==> src/rtl/lcd_number_formatter.sv <==
// lcd_number_formatter
//   Front end for the LCD1602 controller. A sequential double-dabble turns a
//   VAL_WIDTH-bit binary value into DIGITS ASCII decimal characters. A 4-bit
//   nibble is turned into one ASCII hex character alongside it. ready_o pulses
//   for one cycle when a fresh result has been loaded into the output registers.
//
//   Handshake: start_i is a request that is only looked at while idle
//   (busy_o=0). Requests made while busy are dropped, not queued. ready_o is a
//   single-cycle strobe with no back-pressure. The outputs hold their value
//   until the next ENCODE edge.
//
//   Optional feature: define LCD_LEADING_ZERO_BLANK_EN to replace leading zero
//   digits with spaces. The least significant digit is always shown.
//
//   dbg_state_o exposes the FSM state so it can be observed directly.
module lcd_number_formatter #(
    parameter int VAL_WIDTH = 16,
    parameter int DIGITS    = 5
) (
    input  logic                  clk,
    input  logic                  reset,
    input  logic                  start_i,
    input  logic [VAL_WIDTH-1:0]  value_i,
    input  logic [3:0]            nibble_i,
    output logic                  busy_o,
    output logic                  ready_o,
    output logic [8*DIGITS-1:0]   digits_o,
    output logic [7:0]            nibble_ascii_o,
    output logic [1:0]            dbg_state_o
);

    localparam int CW = $clog2(VAL_WIDTH + 1);

`ifdef LCD_LEADING_ZERO_BLANK_EN
    localparam logic [8*DIGITS-1:0] DIGITS_RST = {{(DIGITS-1){8'h20}}, 8'h30};
`else
    localparam logic [8*DIGITS-1:0] DIGITS_RST = {DIGITS{8'h30}};
`endif

    typedef enum logic [1:0] {
        ST_IDLE   = 2'd0,
        ST_SHIFT  = 2'd1,
        ST_ENCODE = 2'd2,
        ST_DONE   = 2'd3
    } state_t;

    state_t                r_state;
    state_t                w_next;
    logic [CW-1:0]         r_count;
    logic [VAL_WIDTH-1:0]  r_bin;
    logic [4*DIGITS-1:0]   r_bcd;
    logic [3:0]            r_nibble;
    logic                  r_ready;
    logic [8*DIGITS-1:0]   r_digits;
    logic [7:0]            r_nib_ascii;
    logic [4*DIGITS-1:0]   w_bcd_adj;
    logic [8*DIGITS-1:0]   w_digits_enc;
    logic [7:0]            w_nib_enc;
    logic                  w_last_iter;

    assign busy_o         = (r_state != ST_IDLE);
    assign ready_o        = r_ready;
    assign digits_o       = r_digits;
    assign nibble_ascii_o = r_nib_ascii;
    assign dbg_state_o    = r_state;
    assign w_last_iter    = (r_count == CW'(VAL_WIDTH - 1));

    // State register
    always_ff @(posedge clk or negedge reset) begin
        if (!reset) begin
            r_state <= ST_IDLE;
        end else begin
            r_state <= w_next;
        end
    end

    // Next-state logic: IDLE -> SHIFT -> ENCODE -> DONE -> IDLE
    always_comb begin
        w_next = r_state;
        case (r_state)
            ST_IDLE:   if (start_i) w_next = ST_SHIFT;
            ST_SHIFT:  if (w_last_iter) w_next = ST_ENCODE;
            ST_ENCODE: w_next = ST_DONE;
            ST_DONE:   w_next = ST_IDLE;
            default:   w_next = ST_IDLE;
        endcase
    end

    // Double-dabble correction: add 3 to every BCD digit of 5 or more before the shift
    always_comb begin
        w_bcd_adj = r_bcd;
        for (int i = 0; i < DIGITS; i++) begin
            if (r_bcd[4*i +: 4] >= 4'd5) begin
                w_bcd_adj[4*i +: 4] = r_bcd[4*i +: 4] + 4'd3;
            end
        end
    end

    // BCD to ASCII, with optional blanking of leading zeros (never the LSD)
    always_comb begin
`ifdef LCD_LEADING_ZERO_BLANK_EN
        logic v_lead;
        v_lead = 1'b1;
`endif
        w_digits_enc = '0;
        for (int i = DIGITS - 1; i >= 0; i--) begin
            w_digits_enc[8*i +: 8] = {4'h3, r_bcd[4*i +: 4]};
`ifdef LCD_LEADING_ZERO_BLANK_EN
            if (v_lead && (i != 0) && (r_bcd[4*i +: 4] == 4'd0)) begin
                w_digits_enc[8*i +: 8] = 8'h20;
            end else begin
                v_lead = 1'b0;
            end
`endif
        end
    end

    // Nibble to ASCII hex: '0'..'9' then 'A'..'F'
    always_comb begin
        w_nib_enc = 8'h30;
        if (r_nibble <= 4'd9) begin
            w_nib_enc = 8'h30 + {4'h0, r_nibble};
        end else begin
            w_nib_enc = 8'h41 + ({4'h0, r_nibble} - 8'd10);
        end
    end

    // Datapath: capture, shift iterations, output encode and ready strobe
    always_ff @(posedge clk or negedge reset) begin
        if (!reset) begin
            r_count     <= '0;
            r_bin       <= '0;
            r_bcd       <= '0;
            r_nibble    <= '0;
            r_ready     <= 1'b0;
            r_digits    <= DIGITS_RST;
            r_nib_ascii <= 8'h30;
        end else begin
            case (r_state)
                ST_IDLE: begin
                    r_ready <= 1'b0;
                    if (start_i) begin
                        r_bin    <= value_i;
                        r_nibble <= nibble_i;
                        r_bcd    <= '0;
                        r_count  <= '0;
                    end
                end
                ST_SHIFT: begin
                    {r_bcd, r_bin} <= {w_bcd_adj[4*DIGITS-2:0], r_bin, 1'b0};
                    r_count        <= r_count + 1'b1;
                end
                ST_ENCODE: begin
                    r_digits    <= w_digits_enc;
                    r_nib_ascii <= w_nib_enc;
                    r_ready     <= 1'b1;
                end
                ST_DONE: begin
                    r_ready <= 1'b0;
                end
                default: r_ready <= 1'b0;
            endcase
        end
    end

endmodule

==> config.mk <==
export PLATFORM = asap7
export DESIGN_NAME = lcd_number_formatter
export DESIGN_NICKNAME = d
export VERILOG_FILES = /design/src/rtl/lcd_number_formatter.sv
export SDC_FILE = /design/constraint.sdc
export NUM_CORES = 1
export LEC_CHECK = 0
export ABC_AREA = 1
export BUFFER_PORTS_ARGS = -buffer_cell BUFx2_ASAP7_75t_R
export CAP_MARGIN = 40
export CELL_PAD_IN_SITES_DETAIL_PLACEMENT = 1
export CELL_PAD_IN_SITES_GLOBAL_PLACEMENT = 2
export CORE_ASPECT_RATIO = 0.8
export CORE_MARGIN = 2.5
export CORE_UTILIZATION = 25
export CORNER = WC
export DETAILED_ROUTE_END_ITERATION = 8
export PLACE_DENSITY_LB_ADDON = 0.08
export SYNTH_ARGS = -nofsm -noshare
export SYNTH_HDL_FRONTEND = slang
export SYNTH_SLANG_ARGS = --single-unit
==> constraint.sdc <==
# times in ps, capacitances in fF
create_clock -name clk -period 360 [get_ports clk]
set_input_delay 72 -clock clk [delete_from_list [all_inputs] [get_ports clk]]
set_output_delay 72 -clock clk [all_outputs]
set_load 1 [all_outputs]
==> qor.yml, run 1 <==
pwr:
  powerDensity_nw_per_um2: 14600
  p_leak_nw: 657
  total_power_mw: 1.04
  ir_worst_vdd_mv: 2.89
timing:
  fmax_mhz: 2830
  drv_slew: 0
  fin_ws_ps: 7.15
  rsz0062_at_grt: "yes"
  tns_ps: 0
  finalClockSkew_ps: 6.45
  worst_pin_slew_ps: 126
  relSlewSlack_pct: 60.5
  fin_crit_sh_pct: 98.0
  finalHoldViolCount: 0
  final.min_clock_period_ps: 353
  setup_viol: 0
  hold_slack_ps: 7.55
synth:
  synth_seq_cells: 74
  async_reset_ff_share_pct: 100
  yosys.area.top_type_share_pct: 48.1
  synthFlopType: "DFFASRHQNx1"
  synth.largest_area_cell: "DFFASRHQNx1"
  synth.avg_cell_area_sq_um: 0.141
  ys_seq_area_share_pct: 48.1
  synth_area_sq_um: 58.3
  syn_inst: 413
  yosys_warnings: 1
  ys_top_cells_by_area: "DFFASRHQNx1, AO21x1, NOR2x1"
  synth_cell_types: 24
layout:
  mostFrequentLayoutCell: "TIEHIx1"
  syn2layout_area_growth_pct: 21.3
  fin_nets: 583
  nFillCells: 1294
  n_antenna_cell: 0
  final_cell_mix: "TIEHIx1, DFFASRHQNx1, BUFx2"
  final_layout_size_suffix_gt1_share_pct: 26.5
floorplan:
  chipWidth_um: 22.1
  ioPinCount: 75
  dieArea_sq_um: 412
  coreArea_sq_um: 225
  die_h_um: 18.7
  row_count: 49
  start_util_pct: 25.9
routing:
  vias: 3766
  drtPass1Iterations: 3
  wirelength_mm: 1.26
  viasPerCell: 5.68
  ant_nets: 0
  drc: 0
  first_iter_violations: 42
  wl_per_cell_um: 1.90
cts:
  cts_buffers: 9
  tritoncts: "done"
  cts_buffer_depth: 2
  clk-insertion-delay-late_ps: 93
  cts-root-buf: "BUFx4"
  clkSinkCount: 74
  htreeDepth: 3
  clk_pin_slew_ps: 37
global_route:
  grt_pass1_vias: 3656
  grt_usage_pct: 3.82
  grt_remaining_overflow: 0
  grt_first_pass_wirelength_mm: 1.97
  grt_start_max_net_pins: 27
worst_setup_path:
  worstReg2RegStart: "dbg_state_o[0]$_DFFE_PN0P_"
  cp-start-kind: "register"
  r2r_slack_ps: 17
  required_ps: 288
  worst_path_most_repeated_cell: "BUFx3"
  cpPeakStageDelay_ps: 98
  cp.arrival_ps: 281
  critPathSlowestCell: "DFFASRHQNx1"
  crit_buf_inv: 2
  crit_start: "dbg_state_o[0]$_DFFE_PN0P_"
  cp_max_fo: 2
  crit_type: "register to primary output"
  crit_chain: "BUFx3, NAND2x2, BUFx3"
  critPathTopFamily: "flip-flops"
  critPathCaptureType: "primary output"
run_status:
  outcome: "complete, no violations"
hold_path:
  hold_path_class: "input port to async pin"
place:
  io_buffers: 53
  gp_congestion: 0.531
  hpwlAfterDp_um: 965
  place_ws_ps: 11.6
run:
  cap_violations: 0
flip-flops by register name, summed over array words and instances, names as in the netlist:
register        flops
r_bcd              20
ready_o             1
r_nibble            4
digits_o           20
dbg_state_o         2
r_count             5
nibble_ascii_o      6
r_bin              16
kinds of logic (layout without fill, tap and decap cells):
logic type	count (synthesis)	after routing	synth area share, %
compound gates	117	117	21.0
simple gates	107	107	16.2
buf+inv	101	160	11.3
flops	74	74	48.1
xor+xnor	12	12	3.30
other cells	2	95	0.150
where the power goes:
group / switching (mW) / internal [mW]
clock network: 0.0671 / 0.0789
registers: 0.0561 / 0.293
logic: 0.287 / 0.253
worst paths after layout:
kind / endpoint / cells past startpoint
hold reg to reg: r_bcd[0]$_DFFE_PN0P_ / 1
min in group clk: r_bin[11]$_DFFE_PN0P_ / 4
max in group asynchronous: r_bin[10]$_DFFE_PN0P_ / 3
setup / recovery: busy_o / 3
setup reg to reg: r_bin[9]$_DFFE_PN0P_ / 6
hold / removal: digits_o[26]$_DFFE_PN0P_ / 2
cell usage after synthesis, drive strengths merged, types with 2 or more instances:
cell type  number
OAI22           8
NAND2          22
BUF            43
AO22            2
AND2           26
OR3             3
XNOR2           2
XOR2           10
AO21           57
DFFASRHQN      74
OAI21          17
AOI21          31
NOR2           56
OA21            2
INV            58
metrics by stage:
stage | util, % | instances | instance area [sq um]
3_3_place_gp | 30.0 | 637 | 67.5
2_1_floorplan | - | 506 | 62.4
5_1_grt | 31.4 | 663 | 70.7
4_1_cts | 31.1 | 659 | 70.1
6_report | 31.4 | 663 | 70.7
3_5_place_dp | 30.0 | 637 | 67.5
per-layer routing:
layer / global-route usage, % / up-vias / wire (um) / part of all wire (%)
M3: 7.06 / 141 / 574 / 46
M6: 0 / 0 / 0 / 0
M4: 2.11 / 52 / 109 / 8.7
M5: 1.15 / 0 / 48 / 3.8
M2: 8.42 / 2105 / 527 / 42
M7: 0 / - / 0 / 0
M1: - / 1468 / - / -
cell type report:
type | count | area [sq um] | share of cell area (%)
clock buffer | 14 | 1.88 | 2.66
clock inverter | 2 | 0.160 | 0.227
inverter | 58 | 2.65 | 3.75
multi-input combinational | 236 | 23.7 | 33.5
sequential | 74 | 28.1 | 39.7
tap | 98 | 2.86 | 4.04
tie | 95 | 4.16 | 5.88
timing repair buffer | 86 | 7.28 | 10.3
repair_timing:
item | in CTS | in global routing
endpoints found under the setup margin | 2 | 13
pin swaps | 0 | 0
setup buffers | 3 | 1
gates resized for setup | 4 | 12
hold endpoints to repair | 23 | 3
hold buffers | 3 | 3
(Power assumes the default switching activity.)
==> run 2, diff against run 1 <==
CORE_ASPECT_RATIO = 0.5   (was 0.8)
CORE_UTILIZATION = 38   (was 25)
==> qor.yml, run 2 (synthesis results as in run 1) <==
routing:
  drc: 0  # unchanged
  viasPerCell: 5.87  # was 5.68
  ant_nets: 0  # unchanged
  wirelength_mm: 1.15  # was 1.26 mm
  wl_per_cell_um: 1.84  # was 1.90 um
  vias: 3673  # was 3,766
  drtPass1Iterations: 3  # unchanged
  first_iter_violations: 67  # was 42
worst_setup_path:
  crit_type: "register to primary output"  # unchanged
  cp_max_fo: 2  # unchanged
  crit_chain: "BUFx3, NAND2x2, BUFx3"  # unchanged
  cpPeakStageDelay_ps: 98  # about the same
  worst_path_most_repeated_cell: "BUFx3"  # unchanged
  critPathCaptureType: "primary output"  # unchanged
  required_ps: 288  # about the same
  cp-start-kind: "register"  # unchanged
  critPathSlowestCell: "DFFASRHQNx1"  # unchanged
  cp.arrival_ps: 281  # about the same
place:
  gp_congestion: 0.519  # was 0.531
  dp.cells: 598  # was 637
  io_buffers: 53  # unchanged
  hpwlAfterDp_um: 891  # was 965 um
  place_area_sq_um: 66.1  # was 67.5 sq um
global_route:
  grt_start_max_net_pins: 41  # was 27
  grt_pass1_vias: 3584  # was 3,656
  grt_usage_pct: 4.70  # was 3.82%
  grt_first_pass_wirelength_mm: 1.88  # was 1.97 mm
  grt_remaining_overflow: 0  # unchanged
layout:
  final_layout_size_suffix_gt1_share_pct: 26.2  # was 26.5%
  multiInputGateArea_sq_um: 23.6  # was 23.7 sq um
  syn2layout_area_growth_pct: 18.8  # was 21.3%
  n_antenna_cell: 0  # unchanged
  seqCellArea_sq_um: 28.1  # unchanged
  nFillCells: 1019  # was 1,294
  fin_nets: 583  # unchanged
  final_cell_mix: "TIEHIx1, DFFASRHQNx1, BUFx2"  # unchanged
  mostFrequentLayoutCell: "TIEHIx1"  # unchanged
  design_area_sq_um: 69.3  # was 70.7 sq um
  stdcell_count: 626  # was 663
timing:
  final.min_clock_period_ps: 353  # about the same
  finalHoldViolCount: 0  # unchanged
  worst_pin_slew_ps: 142  # was 126 ps
  relSlewSlack_pct: 55.6  # was 60.5%
  rsz0062_at_grt: "yes"  # unchanged
  finalClockSkew_ps: 7.12  # was 6.45 ps
  tns_ps: 0  # unchanged
  fin_crit_sh_pct: 97.9  # was 98.0%
  setup_viol: 0  # unchanged
  hold_slack_ps: 5.58  # was 7.55 ps
  fmax_mhz: 2840  # was 2830 MHz
  drv_slew: 0  # unchanged
run_status:
  outcome: "complete, no violations"  # unchanged
floorplan:
  coreArea_sq_um: 146  # was 225 sq um
  ioPinCount: 75  # unchanged
  row_count: 31  # was 49
  dieArea_sq_um: 310  # was 412 sq um
  die_h_um: 13.8  # was 18.7 um
  chipWidth_um: 22.5  # was 22.1 um
  start_util_pct: 39.9  # was 25.9%
cts:
  tritoncts: "done"  # unchanged
  clkSinkCount: 74  # unchanged
  htreeDepth: 3  # unchanged
  clk-insertion-delay-late_ps: 93  # about the same
  cts-root-buf: "BUFx4"  # unchanged
  cts_buffers: 9  # unchanged
  clk_pin_slew_ps: 36  # was 37 ps
  cts_buffer_depth: 2  # unchanged
pwr:
  ir_worst_vdd_mv: 2.96  # was 2.89 mV
  p_leak_nw: 648  # was 657 nW
  total_power_mw: 1.03  # was 1.04 mW
  powerDensity_nw_per_um2: 14800  # was 14,600 nW/um^2
run:
  cap_violations: 0  # unchanged
hold_path:
  hold_path_class: "input port to register"  # was input port to async pin
-- run 2: cell types whose count changed in the layout (fill, tap and decap cells not counted), sizes merged --
cell  change
INV       -2
BUF       +1
-- run 2: final timing paths --
| check | startpoint | to | slack (ps) | cells after the start |
|---|---|---|---|---|
| hold reg to reg | nibble_ascii_o[2]$_DFFE_PN0P_ | nibble_ascii_o[2]$_DFFE_PN0P_ | 83 | 1 |
| setup / recovery | dbg_state_o[0]$_DFFE_PN0P_ | busy_o | 7 | 3 |
| max in group asynchronous | reset | digits_o[8]$_DFFE_PN0P_ | 226 | 3 |
| hold / removal | value_i[0] | r_bin[0]$_DFFE_PN0P_ | 6 | 2 |
| min in group asynchronous | reset | digits_o[32]$_DFFE_PN0P_ | 11 | 2 |
| setup reg to reg | dbg_state_o[1]$_DFFE_PN0P_ | nibble_ascii_o[3]$_DFFE_PN0P_ | 16 | 6 |
-- run 2: report_power, final --
part / total, mW / switching, mW / internal [mW]
Clock: 0.139 / 0.0638 / 0.0756
Sequential: 0.353 / 0.0601 / 0.293
Combinational: 0.532 / 0.280 / 0.252
Total: 1.03 / 0.404 / 0.621
-- run 2: timing repair --
action	CTS	global route
hold buffers	1	4
hold endpoints to repair	24	4
gates resized for setup	2	8
setup buffers	3	5
endpoints found under the setup margin	2	9
pin swaps	0	2
-- run 2: routing by layer --
metal  part of all wire (%)  routed length [um]  global-route usage (%)  vias to the layer above
M7                        0                   0                       0                        -
M6                        0                   0                       0                        0
M5                      3.0                  35                    1.20                        0
M4                      8.3                  96                    2.81                       54
M3                       45                 521                    8.83                      112
M2                       43                 498                    10.2                     2040
M1                        -                   -                       -                     1467
-- run 2: cell type report --
cell class                 count  area share, %
tap                           62           2.61
sequential                    74           40.5
multi-input combinational    236           34.1
inverter                      58           3.81
clock buffer                  15           2.72
tie                           95           6.00
timing repair buffer          86           10.2
-- run 2: critical path: cells and delay by family (launching register included) --
family | cells | cell delay (ps)
buf+inv | 2 | 69
flops | 1 | 98
simple gates | 1 | 19
-- run 2: through the flow --
stage                     worst slack, ps  util, %
after floorplan                      27.8        -
after global placement               32.8     45.3
after detailed placement             29.8     45.3
after CTS                           -6.40     46.8
after global routing                -8.77     47.4
final                                7.50     47.4
==> run 3, diff against run 2 <==
PLACE_DENSITY_LB_ADDON = 0.1   (was 0.08)
==> qor.yml, run 3 (synthesis results as in run 1) <==
cts:
  cts_buffers: 9  # unchanged
  clk_pin_slew_ps: 37  # was 36 ps
  clk-insertion-delay-late_ps: 93  # about the same
  tritoncts: "done"  # unchanged
  cts_buffer_depth: 2  # unchanged
  clkSinkCount: 74  # unchanged
  htreeDepth: 3  # unchanged
  cts-root-buf: "BUFx4"  # unchanged
timing:
  worst_pin_slew_ps: 150  # was 142 ps
  rsz0062_at_grt: "yes"  # unchanged
  relSlewSlack_pct: 53.2  # was 55.6%
  setup_viol: 3  # was 0
  drv_slew: 0  # unchanged
  finalHoldViolCount: 0  # unchanged
  fin_ws_ps: -8.09  # was 7.50 ps
  fin_crit_sh_pct: 102  # was 97.9%
  finalClockSkew_ps: 6.80  # was 7.12 ps
  final.min_clock_period_ps: 368  # was 353 ps
  fmax_mhz: 2720  # was 2840 MHz
pwr:
  powerDensity_nw_per_um2: 14600  # was 14,800 nW/um^2
  ir_worst_vdd_mv: 3.46  # was 2.96 mV
  p_leak_nw: 649  # was 648 nW
worst_setup_path:
  cp-start-kind: "register"  # unchanged
  worstReg2RegStart: "dbg_state_o[0]$_DFFE_PN0P_"  # was dbg_state_o[1]$_DFFE_PN0P_
  cp_max_fo: 4  # was 2
  cpPeakStageDelay_ps: 112  # was 98 ps
  cp.arrival_ps: 296  # was 281 ps
  r2r_slack_ps: -6  # was 16 ps
  reg2reg_depth: 6  # unchanged
  critPathCapture: "busy_o"  # unchanged
  critPathSlowestCell: "DFFASRHQNx1"  # unchanged
  r2r-end: "r_bcd[3]$_DFFE_PN0P_"  # was nibble_ascii_o[3]$_DFFE_PN0P_
  required_ps: 288  # about the same
  crit_type: "register to primary output"  # unchanged
  crit_chain: "BUFx3, NAND2x2, BUFx3"  # unchanged
  crit_start: "dbg_state_o[0]$_DFFE_PN0P_"  # unchanged
  critPathCaptureType: "primary output"  # unchanged
  worst_path_most_repeated_cell: "BUFx3"  # unchanged
routing:
  vias: 3712  # was 3,673
  wl_per_cell_um: 1.84  # about the same
  first_iter_violations: 77  # was 67
  m4_wirelength_um: 94  # was 96 um
  viasPerCell: 5.92  # was 5.87
  drc: 0  # unchanged
  drtPass1Iterations: 4  # was 3
  routed-wl-m3_um: 522  # was 521 um
  wirelength_mm: 1.15  # about the same
  m2Wirelength_um: 491  # was 498 um
  ant_nets: 0  # unchanged
floorplan:
  start_util_pct: 39.9  # unchanged
  ioPinCount: 75  # unchanged
  dieArea_sq_um: 310  # unchanged
  coreArea_sq_um: 146  # unchanged
  die_h_um: 13.8  # unchanged
  chipWidth_um: 22.5  # unchanged
  row_count: 31  # unchanged
place:
  dp.cells: 600  # was 598
  place_ws_ps: 0.743  # was 29.8 ps
  hpwlAfterDp_um: 883  # was 891 um
  io_buffers: 53  # unchanged
  gp_congestion: 0.520  # was 0.519
global_route:
  grt_first_pass_wirelength_mm: 1.89  # was 1.88 mm
  grt_remaining_overflow: 0  # unchanged
  grt_pass1_vias: 3613  # was 3,584
  grt_usage_pct: 4.67  # was 4.70%
  grt_start_max_net_pins: 33  # was 41
layout:
  mostFrequentLayoutCell: "TIEHIx1"  # unchanged
  fin_nets: 584  # was 583
  stdcell_count: 627  # was 626
  nFillCells: 1004  # was 1,019
  final_layout_size_suffix_gt1_share_pct: 26.4  # was 26.2%
  n_antenna_cell: 0  # unchanged
  syn2layout_area_growth_pct: 18.9  # was 18.8%
  final_cell_mix: "TIEHIx1, DFFASRHQNx1, BUFx2"  # unchanged
hold_path:
  hold_path_class: "input port to register"  # unchanged
run_status:
  violations: "negative setup slack"
  outcome: "finished with violations"  # was complete, no violations
run:
  cap_violations: 0  # unchanged
[run 3: cell type report]
type | count | area, sq um | share of cell area, %
repair buffers | 87 | 7.38 | 10.6
inverters | 58 | 2.62 | 3.79
flip-flops and latches | 74 | 28.1 | 40.5
clock inverters | 4 | 0.321 | 0.463
well taps | 62 | 1.81 | 2.61
multi-input cells | 236 | 23.7 | 34.2
clock buffers | 11 | 1.27 | 1.83
tie cells | 95 | 4.16 | 6.00
[run 3: per-layer routing]
layer,vias to the layer above,part of all wire [%],GRT usage [%]
M1,1469,-,-
M2,2052,43,10.2
M3,137,45,8.82
M4,54,8.2,2.68
M5,0,3.6,1.13
M6,0,0,0
M7,-,0,0
[run 3: through the flow]
step	power [mW]	hold slack, ps	TNS [ps]	util [%]	cell area (sq um)
6_report	1.01	6.87	-19.4	47.5	69.3
5_1_grt	1.06	0.556	-116	47.5	69.3
4_1_cts	1.01	1.07	-86.0	47.0	68.6
3_5_place_dp	0.876	83.9	0	45.4	66.2
3_3_place_gp	0.874	84.7	0	45.4	66.2
2_1_floorplan	0.798	29.2	0	-	62.4
[run 3: repair_timing]
action	in CTS	in global routing
setup buffers	3	3
hold endpoints to repair	25	4
hold buffers	1	4
endpoints found under the setup margin	13	45
resized for setup	10	6
gates cloned	1	0
pin swaps	0	1
[run 3: critical path, delay by kind of cell, from the launching register on]
kind / cells / cell delay [ps]
DFF: 1 / 112
and+or+nand+nor: 1 / 20
buffers and inverters: 2 / 71
[run 3: power by group]
| group | total, mW | internal [mW] | leakage (nW) | switching, mW |
|---|---|---|---|---|
| logic | 0.540 | 0.255 | 458 | 0.284 |
| registers | 0.350 | 0.293 | 165 | 0.0570 |
| clock network | 0.121 | 0.0538 | 26.4 | 0.0670 |
| total | 1.01 | 0.602 | 649 | 0.408 |
[run 3: worst min path at each step]
stage / slack, ps / start / end / cells after the start
6_report: 7 / value_i[0] / r_bin[0]$_DFFE_PN0P_ / 2
2_1_floorplan: 29 / reset / nibble_ascii_o[5]$_DFFE_PN1P_ / 0
3_5_place_dp: 84 / nibble_ascii_o[1]$_DFFE_PN0P_ / nibble_ascii_o[1]$_DFFE_PN0P_ / 1
5_1_grt: 0.6 / value_i[0] / r_bin[0]$_DFFE_PN0P_ / 2
3_3_place_gp: 85 / nibble_ascii_o[1]$_DFFE_PN0P_ / nibble_ascii_o[1]$_DFFE_PN0P_ / 1
4_1_cts: 1 / nibble_i[1] / r_nibble[1]$_DFFE_PN0P_ / 2
